<file path="config.mk">
export PLATFORM = asap7
export DESIGN_NAME = pipe_skid_stage
export DESIGN_NICKNAME = d
export VERILOG_FILES = /design/src/rtl/pipe_skid_stage_pkg.sv /design/src/rtl/pipe_skid_stage_sat_counter.sv /design/src/rtl/pipe_skid_stage.sv
export SDC_FILE = /design/constraint.sdc
export NUM_CORES = 1
export LEC_CHECK = 0
export ABC_AREA = 1
export BUFFER_PORTS_ARGS = -buffer_cell BUFx2_ASAP7_75t_R
export CAP_MARGIN = 30
export CORE_MARGIN = 1.2
export CORE_UTILIZATION = 46
export CORNER = WC
export DETAILED_ROUTE_END_ITERATION = 8
export GPL_TIMING_DRIVEN = 0
export PLACE_DENSITY = 0.69
export SETUP_SLACK_MARGIN = 50.0
export SLEW_MARGIN = 10
export SYNTH_ARGS = -nofsm -noshare
export SYNTH_HDL_FRONTEND = slang
export SYNTH_HIERARCHICAL = 1
export SYNTH_MINIMUM_KEEP_SIZE = 0
export SYNTH_SLANG_ARGS = --single-unit
</file>
<file path="constraint.sdc">
# times in ps, capacitances in fF
create_clock -name clk -period 380 [get_ports clk]
set_input_delay 38 -clock clk [delete_from_list [all_inputs] [get_ports clk]]
set_output_delay 38 -clock clk [all_outputs]
set_load 5 [all_outputs]
</file>
<file path="src/rtl/pipe_skid_stage_pkg.sv">
// Shared pipeline definitions: skid stage state encoding and counter width.
package pipe_skid_stage_pkg;

    typedef enum logic [1:0] {
        ST_EMPTY = 2'd0,
        ST_FULL1 = 2'd1,
        ST_FULL2 = 2'd2
    } skid_state_t;

    localparam int BUBBLE_CNT_W = 16;

    // The state encoding doubles as the number of held beats.
    function automatic logic [1:0] state_occupancy(input skid_state_t s);
        return 2'(s);
    endfunction

endpackage

</file>
<file path="src/rtl/pipe_skid_stage_sat_counter.sv">
// Saturating up-counter with synchronous active-low reset and a synchronous clear.
module pipe_sat_counter #(
    parameter int WIDTH = 16
) (
    input  logic             clk,
    input  logic             rst_n,
    input  logic             clear,
    input  logic             inc,
    output logic [WIDTH-1:0] count
);

    // Count up on inc, stopping at all-ones rather than wrapping.
    always_ff @(posedge clk) begin
        if (!rst_n || clear) begin
            count <= '0;
        end else if (inc && (count != {WIDTH{1'b1}})) begin
            count <= count + WIDTH'(1);
        end
    end

endmodule

</file>
<file path="src/rtl/pipe_skid_stage.sv">
// Valid/ready pipeline stage: two-entry skid buffer (registered in_ready) or
// single-entry register (combinational in_ready), with flush and a bubble counter.
module pipe_skid_stage
    import pipe_skid_stage_pkg::*;
#(
    parameter int WIDTH = 32,
    parameter int SKID  = 1
) (
    input  logic                    clk,
    input  logic                    rst_n,
    input  logic                    in_valid,
    input  logic [WIDTH-1:0]        in_data,
    output logic                    in_ready,
    output logic                    out_valid,
    output logic [WIDTH-1:0]        out_data,
    input  logic                    out_ready,
    input  logic                    flush,
    output logic [1:0]              occupancy,
    output logic [BUBBLE_CNT_W-1:0] bubble_cnt
);

    logic bubble;

    assign bubble = out_ready && !out_valid;

    pipe_sat_counter #(
        .WIDTH(BUBBLE_CNT_W)
    ) u_bubble_cnt (
        .clk  (clk),
        .rst_n(rst_n),
        .clear(1'b0),
        .inc  (bubble),
        .count(bubble_cnt)
    );

    generate
        if (SKID != 0) begin : g_skid
            skid_state_t      state_q;
            skid_state_t      state_d;
            logic [WIDTH-1:0] main_q;
            logic [WIDTH-1:0] skid_q;
            logic             ready_q;
            logic             accept;
            logic             fire;

            assign accept = in_valid && ready_q && !flush;
            assign fire   = (state_q != ST_EMPTY) && out_ready;

            // Next state from accept/fire; flush always returns to EMPTY.
            always_comb begin
                state_d = state_q;
                case (state_q)
                    ST_EMPTY: if (accept) state_d = ST_FULL1;
                    ST_FULL1: begin
                        if (accept && !fire)      state_d = ST_FULL2;
                        else if (fire && !accept) state_d = ST_EMPTY;
                    end
                    ST_FULL2: if (fire) state_d = ST_FULL1;
                    default:  state_d = ST_EMPTY;
                endcase
                if (flush) state_d = ST_EMPTY;
            end

            // State register; in_ready is precomputed so it never depends on out_ready this cycle.
            always_ff @(posedge clk) begin
                if (!rst_n) begin
                    state_q <= ST_EMPTY;
                    ready_q <= 1'b0;
                end else begin
                    state_q <= state_d;
                    ready_q <= (state_d != ST_FULL2);
                end
            end

            // Payload registers: main feeds the output, skid catches a beat while main is stalled.
            always_ff @(posedge clk) begin
                if (!rst_n) begin
                    main_q <= '0;
                    skid_q <= '0;
                end else if (flush) begin
                    skid_q <= '0;
                end else begin
                    case (state_q)
                        ST_EMPTY: if (accept) main_q <= in_data;
                        ST_FULL1: begin
                            if (accept && fire)  main_q <= in_data;
                            else if (accept)     skid_q <= in_data;
                        end
                        ST_FULL2: begin
                            if (fire) begin
                                main_q <= skid_q;
                                skid_q <= '0;
                            end
                        end
                        default: ;
                    endcase
                end
            end

            assign in_ready  = ready_q;
            assign out_valid = (state_q != ST_EMPTY);
            assign out_data  = main_q;
            assign occupancy = state_occupancy(state_q);
        end else begin : g_single
            logic             valid_q;
            logic             en_q;
            logic [WIDTH-1:0] data_q;
            logic             accept;

            assign in_ready = en_q && (!valid_q || out_ready);
            assign accept   = in_valid && in_ready && !flush;

            // Single holding register; en_q keeps in_ready low while in reset.
            always_ff @(posedge clk) begin
                if (!rst_n) begin
                    valid_q <= 1'b0;
                    en_q    <= 1'b0;
                    data_q  <= '0;
                end else begin
                    en_q <= 1'b1;
                    if (flush) begin
                        valid_q <= 1'b0;
                    end else if (accept) begin
                        valid_q <= 1'b1;
                        data_q  <= in_data;
                    end else if (valid_q && out_ready) begin
                        valid_q <= 1'b0;
                    end
                end
            end

            assign out_valid = valid_q;
            assign out_data  = data_q;
            assign occupancy = {1'b0, valid_q};
        end
    endgenerate

endmodule
</file>
==> reports/qor.csv, run 1 <==
stage;metric;value;unit
placement;estimated wirelength of the detail-placed design;1.257;mm
clock_tree;CTS clk-pin slew, worst paths;40;ps
pwr;Power Density;4148;mW/mm²
setup_path;capturing element type of the critical path;flip-flop;
clock_tree;Clk Latency, worst-skew pair;96;ps
pwr;register share of total power;0.470;
pwr;cell-internal power;0.3221;mW
timing;Total Neg Setup Slack;0;ps
yosys;most instantiated cells after synthesis;155 x INVx1, 111 x AOI21x1, 108 x OAI21x1;
yosys;number of cells produced by synthesis;671;
yosys;most instantiated library cell after synthesis;INVx1;
yosys;mean instance size in the synthesized netlist;0.1223;µm²
global_routing;first-pass GRT wire length;2.789;mm
hold_path;worst hold-check path type;input port to flip-flop;
setup_path;number of cell instances on the worst register-to-register path;9;
die;I/O Pins;89;
placement;RD Place Congestion;0.5462;
yosys;top cell type by total area after synthesis;DFFHQNx1;
drt;iteration-0 DRC count of the detailed router;66;
timing;min Tclk post-route;378.3;ps
yosys;share of async-settable or async-resettable flops after synthesis;0;
clock_tree;CTS tree;built;
drt;Post-DRT Antenna Nets;0;
timing;skew final;6.737;ps
setup_path;largest fanout on the critical path;10;
pwr;Design Power;0.4417;mW
die;y dimension of the die;15.75;µm
layout;fillcell total;858;
setup_path;CP Launch Type;flip-flop;
setup_path;arrival time of the worst setup path;449;ps
clock_tree;maximum buffer depth of the clock tree;2;
timing;unrepaired setup endpoints after global routing;true;
drt;count of TritonRoute iterations in the first routing pass;4;
clock_tree;clock sink count;83;
layout;nets;908;
setup_path;crit path launch;occupancy[1]$_SDFF_PN0_;
setup_path;worst r2r dst;out_data[2]$_SDFFE_PN0P_;
pwr;leakage component of the power;1490;nW
die;std cell rows;48;
timing;final setup violation count;0;
pwr;combinational share of power;0.171;
setup_path;worst setup path endpoint;out_data[2]$_SDFFE_PN0P_;
yosys;share of the yosys chip area belonging to registers;0.2950;
drt;post-detailed-routing wire length;1.762;mm
pwr;Worst IR Drop VDD;1.786;mV
timing;Worst-Margin Slew;136.7;ps
timing;Final Hold Violating Endpoints;0;
yosys;largest cells by area after synthesis;DFFHQNx1 30%, AOI21x1 16%, OAI21x1 15%;
die;placeable core region;172.2;µm²
die;Starting Density;0.4765;
setup_path;cell repeated most along the worst path;AOI21x1;
outcome;result of the run;completed;
drt;Routed WL per cell;1.813;µm
placement;number of port buffers;88;
job;max cap viols;0;
layout;share of post-route cells with drive strength above 1;0.3482;
clock_tree;maximum level of the CTS H-tree;3;
drt;via-per-instance ratio;6.231;
pwr;switching share of power;0.2672;
pwr;Clk network pwr share;0.359;
timing;top achievable clock speed;2.643;GHz
yosys;most frequently used flop master after synthesis;DFFHQNx1;
setup_path;reg2reg start;occupancy[1]$_SDFF_PN0_;
global_routing;vias in the first global route;5919;
drt;via count;6057;
setup_path;type of the setup path with the least slack;flip-flop to flip-flop;
yosys;number of nets in the synthesized netlist;708;
clock_tree;TritonCTS buffer count;9;
setup_path;setup slack of the most critical reg-to-reg path;2;ps
setup_path;CP required;451;ps
yosys;Yosys top cell area share;0.2950;
yosys;Syn Std Cell Area;82.04;µm²
yosys;Yosys cell types;27;
timing;total count of max-transition violations in the final report;0;
yosys;Ys Warns;33;
pwr;switching power;0.1180;mW
global_routing;pin count of the biggest net entering global routing;14;
setup_path;Max stage delay cell, worst path;DFFHQNx1;
timing;post-route fraction of the period consumed by the critical path;0.9956;
clock_tree;clock tree root driver cell;BUFx4;
yosys;post-synthesis sequential element count;83;
drt;residual DRC count;0;
global_routing;residual overflow from global routing;0;
layout;post-synthesis to final-layout area growth;29.78;%
global_routing;total track usage;0.08751;
die;DIE WIDTH;15.75;µm
die;floorplan die area;248.2;µm²
setup_path;maximum single-stage delay on the critical path;94;ps
layout;Antenna Cells;0;
setup_path;critical-path cell list;BUFx6f -> BUFx12f -> OAI21x1 -> AOI21x1 -> BUFx6f -> BUFx12f -> AOI21x1 -> INVx1 -> AOI21x1;
timing;worst relative slew slack;0.5728;
[repair_timing]
action	in CTS	in global routing
setup endpoints to repair	86	98
gates cloned	5	3
resized for setup	88	65
hold buffers	32	1
hold endpoints to repair	32	1
pin swaps	22	19
setup buffers	46	14
[power groups by stage]
| stage | registers, mW | clock network [mW] | logic [mW] |
|---|---|---|---|
| floorplan | 0.216 | 0 | 0.0477 |
| global placement | 0.216 | 0 | 0.0616 |
| detailed placement | 0.216 | 0 | 0.0620 |
| CTS | 0.208 | 0.160 | 0.0726 |
| global route | 0.207 | 0.167 | 0.0793 |
| finish | 0.207 | 0.158 | 0.0757 |
[critical path, delay by kind of cell (launching register included)]
family	cells	cell delay (ps)
buf+inv	5	163
flops	1	94
compound gates	4	90
[flip-flops by register name (all words and copies together) (netlist names)]
signal              count
occupancy               2
in_ready                1
g_skid.skid_q          32
out_data               32
u_bubble_cnt/count     16
[per-stage QoR]
stage / utilization / instance area (µm²) / cells / worst slack [ps] / hold slack, ps
final: 0.6185 / 106.5 / 972 / 1.666 / 4.369
after global routing: 0.6185 / 106.5 / 972 / -10.20 / 0.8649
after CTS: 0.5997 / 103.2 / 954 / 0.7682 / 0.1280
after detailed placement: 0.5315 / 91.50 / 855 / -41.68 / 83.29
after global placement: 0.5315 / 91.50 / 855 / -38.53 / 83.41
after floorplan: - / 82.29 / 671 / -26.53 / 42.97
[cell usage in the layout, fill, tap and decap left out, drive strengths merged]
cell type	n
AND2	9
AND3	5
AND4	1
AO21	2
AOI21	111
AOI211	1
BUF	249
DFFHQN	83
INV	164
NAND2	29
NAND3	68
NOR2	35
NOR3	4
OA21	4
OAI21	108
OR3	1
TIELO	1
XOR2	1
[final cells by class]
cell class | count | area (µm²) | share of cell area
inverter | 163 | 7.669 | 0.07203
multi-input combinational | 379 | 46.57 | 0.4374
tie | 1 | 0.04374 | 0.0004108
buffer | 45 | 6.255 | 0.05874
clock buffer | 15 | 2.158 | 0.02027
timing repair buffer | 189 | 16.71 | 0.1569
clock inverter | 1 | 0.07290 | 0.0006846
tap | 96 | 2.799 | 0.02629
sequential | 83 | 24.20 | 0.2273
[how the worst min path moves through the flow]
stage / endpoint / startpoint / cells past startpoint / slack [ps]
2_1_floorplan: in_ready$_SDFF_PN0_ / rst_n / 1 / 43
3_3_place_gp: in_ready$_SDFF_PN0_ / rst_n / 2 / 83
3_5_place_dp: in_ready$_SDFF_PN0_ / rst_n / 2 / 83
4_1_cts: out_data[11]$_SDFFE_PN0P_ / in_data[11] / 5 / 0.1
5_1_grt: out_data[0]$_SDFFE_PN0P_ / in_data[0] / 5 / 0.9
6_report: out_data[0]$_SDFFE_PN0P_ / in_data[0] / 5 / 4
[metal layers]
metal  share of wire  routed length [µm]  vias up  track usage
M1                 -                   -     2511            -
M2              0.37                 656     3254       0.1892
M3              0.52                 915      232       0.1857
M4             0.073                 128       60      0.01909
M5             0.035                  62        0      0.02864
M6                 0                   0        0            0
M7                 0                   0        -            0
[cell families after synthesis]
group,share of synthesized area
AO/OA/AOI/OAI,0.3206
XOR/XNOR,0.001955
buffers and inverters,0.1486
flip-flops,0.2950
other,0.0005331
AND/OR/NAND/NOR,0.2333
No activity file was read; power rests on OpenSTA's default activity.
==> inputs of run 2 (changes only) <==
--- a/config.mk
+++ b/config.mk
@@ -6,14 +6,14 @@
 export NUM_CORES = 1
 export LEC_CHECK = 0
 export ABC_AREA = 1
-export BUFFER_PORTS_ARGS = -buffer_cell BUFx2_ASAP7_75t_R
 export CAP_MARGIN = 30
 export CORE_MARGIN = 1.2
-export CORE_UTILIZATION = 46
+export CORE_UTILIZATION = 47
 export CORNER = WC
 export DETAILED_ROUTE_END_ITERATION = 8
+export DONT_BUFFER_PORTS = 1
 export GPL_TIMING_DRIVEN = 0
-export PLACE_DENSITY = 0.69
+export PLACE_DENSITY = 0.66
 export SETUP_SLACK_MARGIN = 50.0
 export SLEW_MARGIN = 10
 export SYNTH_ARGS = -nofsm -noshare
==> run 2 against run 1 <==
- the run now ends with setup timing unresolved
- setup slack lost 31 ps
- via count down 3.7%
- global-route usage is essentially flat
- critical path type unchanged
- register-to-register slack worse by 31 ps
- hold slack lost 0.83 ps
- largest cell class unchanged
- non-clock buffer count down 67
- sequential share of layout area rose by 1.4 points
- highest routed layer unchanged
- clock-buffer cell count stayed put
- total power shrank 7.0%
- design area decreased by 5.9%
- clock skew is essentially flat
==> reports/qor.csv, run 2 (same netlist as run 1, synthesis figures left out) <==
stage;metric;value;unit;change
clock_tree;clock sink count;83;;unchanged
setup_path;reg2reg start;occupancy[1]$_SDFF_PN0_;;
setup_path;capturing element type of the critical path;flip-flop;;
timing;post-route fraction of the period consumed by the critical path;1.076;;+0.08027
global_routing;vias in the first global route;5623;;-5.0%
timing;final setup violation count;78;;+78
clock_tree;CTS tree;built;;
drt;via count;5830;;-3.7%
timing;Worst-Margin Slew;136.8;ps;+0.08249 ps
setup_path;largest fanout on the critical path;6;;-4
layout;multi-input gate area in the final layout;46.28;µm²;-0.63%
clock_tree;maximum level of the CTS H-tree;3;;unchanged
outcome;failing checks;setup timing;;
die;y dimension of the die;15.61;µm;-0.91%
timing;worst hold margin;3.537;ps;-0.8329 ps
drt;count of TritonRoute iterations in the first routing pass;3;;-1
setup_path;type of the setup path with the least slack;flip-flop to flip-flop;;
setup_path;Max stage delay cell, worst path;DFFHQNx1;;
setup_path;family of cells with the greatest summed delay on the critical path;simple AND/OR/NAND/NOR gates;;
setup_path;CP Launch Type;flip-flop;;
layout;Seq. cell area;24.20;µm²;unchanged
clock_tree;CTS clk-pin slew, worst paths;39;ps;-2 ps
pwr;leakage component of the power;1305;nW;-12%
job;max cap viols;0;;unchanged
outcome;result of the run;finished with violations;;
hold_path;worst hold-check path type;input port to flip-flop;;
die;floorplan die area;243.7;µm²;-1.8%
timing;worst relative slew slack;0.5725;;about the same
timing;min Tclk post-route;408.8;ps;+30.50 ps
setup_path;setup slack of the most critical reg-to-reg path;-29;ps;-31 ps
layout;share of post-route cells with drive strength above 1;0.2831;;-0.06511
timing;total count of max-transition violations in the final report;0;;unchanged
hold_path;Hold Path End;out_data[18]$_SDFFE_PN0P_;;
global_routing;first-pass GRT wire length;2.730;mm;-2.1%
layout;post-synthesis to final-layout area growth;22.16;%;
drt;post-detailed-routing wire length;1.773;mm;+0.62%
global_routing;total track usage;0.08737;;-0.0001390
pwr;Power Density;4100;mW/mm²;-1.2%
clock_tree;TritonCTS buffer count;9;;unchanged
layout;final cell count without fillers;905;;-6.9%
setup_path;worst r2r dst;u_bubble_cnt/count[13]$_SDFFE_PP0P_;;
global_routing;residual overflow from global routing;0;;unchanged
setup_path;arrival time of the worst setup path;483;ps;+34 ps
layout;Antenna Cells;0;;unchanged
global_routing;pin count of the biggest net entering global routing;13;;-1
drt;residual DRC count;0;;unchanged
drt;iteration-0 DRC count of the detailed router;99;;+50%
die;placeable core region;170.1;µm²;-1.2%
clock_tree;maximum buffer depth of the clock tree;2;;unchanged
placement;number of port buffers;0;;-100%
timing;top achievable clock speed;2.446;GHz;-7.5%
timing;skew final;6.774;ps;+0.03700 ps
setup_path;maximum single-stage delay on the critical path;95;ps;about the same
timing;worst-case setup margin in the final layout;-28.84;ps;-30.50 ps
setup_path;critical path buffer and inverter count;2;;-3
timing;unrepaired setup endpoints after global routing;true;;
drt;via-per-instance ratio;6.442;;+3.4%
setup_path;cell repeated most along the worst path;NOR2x1;;
layout;most common cell after layout, fill and taps aside;INVx1;;
drt;Routed WL per cell;1.959;µm;+8.1%
timing;Final Hold Violating Endpoints;0;;unchanged
setup_path;number of cell instances on the worst register-to-register path;10;;+1
placement;estimated wirelength of the detail-placed design;1.246;mm;-0.91%
layout;fillcell total;892;;+4.0%
layout;nets;842;;-7.3%
die;Starting Density;0.4824;;+0.005885
clock_tree;Clk Latency, worst-skew pair;95;ps;about the same
placement;number of cells after detailed placement;767;;-10%
hold_path;worst min-delay path startpoint;in_data[18];;
die;DIE WIDTH;15.61;µm;-0.91%
clock_tree;clock tree root driver cell;BUFx4;;
layout;most used cells in the layout excluding fill and tap cells;150 x INVx1, 111 x AOI21x1, 108 x OAI21x1, 100 x BUFx2, 83 x DFFHQNx1;;
setup_path;critical-path cell list;BUFx6f -> NAND2x2 -> NOR2x1 -> BUFx6f -> AND3x1 -> NAND2x1 -> NOR2x1 -> NAND2x1 -> OAI21x1 -> NOR2x1;;
placement;RD Place Congestion;0.5645;;+3.4%
pwr;Worst IR Drop VDD;1.572;mV;-12%
setup_path;CP required;454;ps;+3 ps
hold_path;cell depth of the worst min-delay path;5;;unchanged
die;std cell rows;48;;unchanged
drt;Post-DRT Antenna Nets;0;;unchanged
die;I/O Pins;89;;unchanged
-- run 2: cell count changes in the layout (fill, tap and decap cells not counted), moves of 3 or more --
cell and delta:
NAND2x1 +3, BUFx3 -20, BUFx2 -40, BUFx6f -8
INVx2 -3, NAND2x2 -3, INVx1 +4
-- run 2: how the worst max path moves through the flow --
| stage | startpoint | endpoint | slack, ps | depth (start not counted) |
|---|---|---|---|---|
| floorplan | occupancy[1]$_SDFF_PN0_ | u_bubble_cnt/count[3]$_SDFFE_PP0P_ | -27 | 8 |
| global placement | occupancy[1]$_SDFF_PN0_ | u_bubble_cnt/count[3]$_SDFFE_PP0P_ | -66 | 8 |
| detailed placement | occupancy[1]$_SDFF_PN0_ | u_bubble_cnt/count[3]$_SDFFE_PP0P_ | -69 | 8 |
| CTS | occupancy[1]$_SDFF_PN0_ | u_bubble_cnt/count[8]$_SDFFE_PP0P_ | -21 | 10 |
| global route | occupancy[1]$_SDFF_PN0_ | u_bubble_cnt/count[13]$_SDFFE_PP0P_ | -40 | 10 |
| finish | occupancy[1]$_SDFF_PN0_ | u_bubble_cnt/count[13]$_SDFFE_PP0P_ | -29 | 10 |
-- run 2: report_power, final --
part	total, mW	switching, mW	internal, mW	leakage [nW]
combinational	0.0708	0.0428	0.0269	1070
sequential	0.208	0.00189	0.206	210
clock	0.132	0.0687	0.0637	29.9
total	0.411	0.113	0.296	1310
-- run 2: final cells by class --
cell class	instances	share of cell area
sequential	83	0.2415
tie	1	0.0004364
buffer	45	0.07041
inverter	163	0.07608
multi-input combinational	379	0.4617
clock buffer	15	0.01746
tap	96	0.02793
timing repair buffer	122	0.1030
timing repair inverter	1	0.001455
-- run 2: per-layer routing --
| layer | track usage | wire length (µm) | up-vias |
|---|---|---|---|
| M7 | 0 | 0 | - |
| M6 | 0 | 0 | 0 |
| M5 | 0.02655 | 60 | 0 |
| M4 | 0.02695 | 131 | 68 |
| M3 | 0.1727 | 872 | 251 |
| M2 | 0.1992 | 709 | 3132 |
| M1 | - | - | 2379 |
-- run 2: per-stage QoR --
step / util / setup slack [ps] / setup TNS [ps] / power [mW] / area, µm²
2_1_floorplan: - / -26.53 / -120.8 / 0.2638 / 82.29
6_report: 0.5893 / -28.84 / -1539 / 0.4109 / 100.2
5_1_grt: 0.5893 / -40.10 / -2297 / 0.4217 / 100.2
3_5_place_dp: 0.5003 / -68.73 / -670.8 / 0.2695 / 85.09
3_3_place_gp: 0.5003 / -65.64 / -600.3 / 0.2691 / 85.09
4_1_cts: 0.5652 / -20.75 / -252.0 / 0.4099 / 96.11
-- run 2: worst reg2reg max path: cells and delay by family, from the launching register on --
kind	cells	stage delay (ps)
AOI/OAI and AO/OA	1	20
and+or+nand+nor	7	192
DFF	1	95
buffers and inverters	2	80
-- run 2: what timing repair did --
item,CTS,global route
setup endpoints to repair,83,86
pin swaps,7,16
hold endpoints to repair,74,1
cloned,4,6
gates resized for setup,73,45
setup buffers,17,26
hold buffers,69,1
==> inputs of run 3 (changes only) <==
--- a/config.mk
+++ b/config.mk
@@ -21,3 +21,4 @@
 export SYNTH_HIERARCHICAL = 1
 export SYNTH_MINIMUM_KEEP_SIZE = 0
 export SYNTH_SLANG_ARGS = --single-unit
+export TNS_END_PERCENT = 5
==> run 3 against run 2 <==
- largest power group unchanged
- the flow still finishes with violations (setup timing)
- setup slack improved by 23 ps
- maximum frequency increased by 6.1%
- clock power about the same
- largest cell class unchanged
==> reports/qor.csv, run 3 (same netlist as run 1, synthesis figures left out) <==
stage;metric;value;unit;change
layout;most common cell after layout, fill and taps aside;INVx1;;
die;placeable core region;170.1;µm²;unchanged
setup_path;CP Launch Type;flip-flop;;
drt;iteration-0 DRC count of the detailed router;64;;-35%
drt;Post-DRT Antenna Nets;0;;unchanged
clock_tree;clock sink count;83;;unchanged
timing;Worst-Margin Slew;132.4;ps;-4.416 ps
layout;nets;815;;-3.2%
drt;Routed WL per cell;1.871;µm;-4.5%
clock_tree;TritonCTS buffer count;9;;unchanged
die;Starting Density;0.4824;;unchanged
drt;count of TritonRoute iterations in the first routing pass;2;;-1
drt;residual DRC count;0;;unchanged
timing;skew final;8.187;ps;+1.413 ps
global_routing;residual overflow from global routing;0;;unchanged
clock_tree;CTS clk-pin slew, worst paths;38;ps;about the same
placement;number of port buffers;0;;unchanged
outcome;failing checks;setup timing;;
timing;post-route fraction of the period consumed by the critical path;1.014;;-0.06140
die;DIE WIDTH;15.61;µm;unchanged
drt;post-detailed-routing wire length;1.645;mm;-7.2%
clock_tree;maximum level of the CTS H-tree;3;;unchanged
placement;total cell area at the placement stage;84.87;µm²;-0.26%
drt;via count;5663;;-2.9%
setup_path;largest fanout on the critical path;6;;unchanged
hold_path;worst hold-check path type;input port to flip-flop;;
clock_tree;Clk Latency, worst-skew pair;95;ps;about the same
global_routing;first-pass GRT wire length;2.656;mm;-2.7%
clock_tree;maximum buffer depth of the clock tree;2;;unchanged
global_routing;pin count of the biggest net entering global routing;14;;+1
timing;final setup violation count;22;;-72%
die;I/O Pins;89;;unchanged
die;y dimension of the die;15.61;µm;unchanged
layout;post-route cell area;95.66;µm²;-4.6%
outcome;result of the run;finished with violations;;
pwr;leakage component of the power;1146;nW;-12%
setup_path;crit path launch;occupancy[1]$_SDFF_PN0_;;
hold_path;cell depth of the worst min-delay path;5;;unchanged
setup_path;number of cell instances on the worst register-to-register path;10;;unchanged
layout;Antenna Cells;0;;unchanged
pwr;Power Density;4216;mW/mm²;+2.8%
setup_path;worst r2r dst;u_bubble_cnt/count[13]$_SDFFE_PP0P_;;
timing;total count of max-transition violations in the final report;0;;unchanged
hold_path;Hold Path End;out_data[24]$_SDFFE_PN0P_;;
layout;share of post-route cells with drive strength above 1;0.2542;;-0.02891
pwr;Worst IR Drop VDD;2.004;mV;+27%
timing;min Tclk post-route;385.5;ps;-23.33 ps
setup_path;type of the setup path with the least slack;flip-flop to flip-flop;;
timing;worst-case setup margin in the final layout;-5.506;ps;+23.33 ps
clock_tree;clock tree root driver cell;BUFx4;;
placement;RD Place Congestion;0.5361;;-5.0%
setup_path;arrival time of the worst setup path;460;ps;-23 ps
setup_path;CP required;455;ps;about the same
setup_path;setup slack of the most critical reg-to-reg path;-6;ps;+23 ps
drt;via-per-instance ratio;6.443;;about the same
placement;DP Worst Slack;-63.15;ps;+5.584 ps
layout;Seq. cell area;24.20;µm²;unchanged
setup_path;capturing element type of the critical path;flip-flop;;
die;floorplan die area;243.7;µm²;unchanged
timing;top achievable clock speed;2.594;GHz;+6.1%
timing;Final Hold Violating Endpoints;0;;unchanged
placement;estimated wirelength of the detail-placed design;1.207;mm;-3.1%
die;std cell rows;48;;unchanged
layout;post-synthesis to final-layout area growth;16.60;%;
timing;Total Neg Setup Slack;-50.99;ps;+1488 ps
layout;most used cells in the layout excluding fill and tap cells;151 x INVx1, 111 x AOI21x1, 108 x OAI21x1, 94 x BUFx2, 83 x DFFHQNx1;;
timing;worst relative slew slack;0.5863;;+0.01380
global_routing;total track usage;0.08348;;-0.003887
setup_path;reg2reg start;occupancy[1]$_SDFF_PN0_;;
job;max cap viols;0;;unchanged
layout;fillcell total;941;;+5.5%
clock_tree;CTS tree;built;;
global_routing;vias in the first global route;5545;;-1.4%
timing;unrepaired setup endpoints after global routing;true;;
hold_path;worst min-delay path startpoint;in_data[24];;
layout;multi-input gate area in the final layout;46.03;µm²;-0.54%
run 3: cell count changes in the layout (fill, tap and decap cells not counted), sizes merged:
cell,change
INV,+2
BUF,-28
run 3: worst max-delay path: stages, from the launching register on:
cell and delay (ps):
DFFHQNx1 91, BUFx6f 37, NAND2x2 37, NOR2x1 30, BUFx6f 38, AND3x1 30
NAND2x1 19, NOR2x1 19, NAND2x1 25, OAI21x1 21, NOR2x1 18
run 3: routing by layer:
metal,wire (µm),global-route usage,up-vias
M7,0,0,-
M6,0,0,0
M5,63,0.02622,0
M4,114,0.02534,52
M3,793,0.1642,220
M2,672,0.1907,3065
M1,-,-,2326
run 3: power breakdown:
group	total [mW]	switching, mW	internal (mW)	leakage [nW]
logic	0.0664	0.0413	0.0242	906
clock network	0.129	0.0704	0.0589	29.3
registers	0.208	0.00186	0.206	210
run 3: how the worst max path moves through the flow:
stage,end,cells after the start
floorplan,u_bubble_cnt/count[3]$_SDFFE_PP0P_,8
global route,u_bubble_cnt/count[13]$_SDFFE_PP0P_,10
global placement,u_bubble_cnt/count[3]$_SDFFE_PP0P_,8
finish,u_bubble_cnt/count[13]$_SDFFE_PP0P_,10
CTS,u_bubble_cnt/count[13]$_SDFFE_PP0P_,10
detailed placement,u_bubble_cnt/count[3]$_SDFFE_PP0P_,8
run 3: area by class of cell:
cell class                      instances  area share
Timing Repair Buffer                   96     0.07788
Clock inverter                          3    0.002286
Sequential cell                        83      0.2530
Tie cell                                1   0.0004572
Clock buffer                           13     0.01585
Multi-Input combinational cell        379      0.4812
Tap cell                               96     0.02926
Inverter                              163     0.07788
Buffer                                 45     0.06219
run 3: timing repair:
item	in CTS	in global routing
setup endpoints to repair	83	84
setup buffers	22	3
pin swaps	10	4
hold buffers	66	2
endpoints found under the hold margin	74	2
resized for setup	20	39
cloned	0	3
run 3: metrics by stage:
stage	std cells	power [mW]	hold WS [ps]	utilization
floorplan	671	0.2635	42.97	-
global placement	767	0.2685	43.86	0.4991
detailed placement	767	0.2689	44.51	0.4991
CTS	871	0.4044	0.04802	0.5520
global route	879	0.4156	1.395	0.5625
finish	879	0.4033	2.817	0.5625
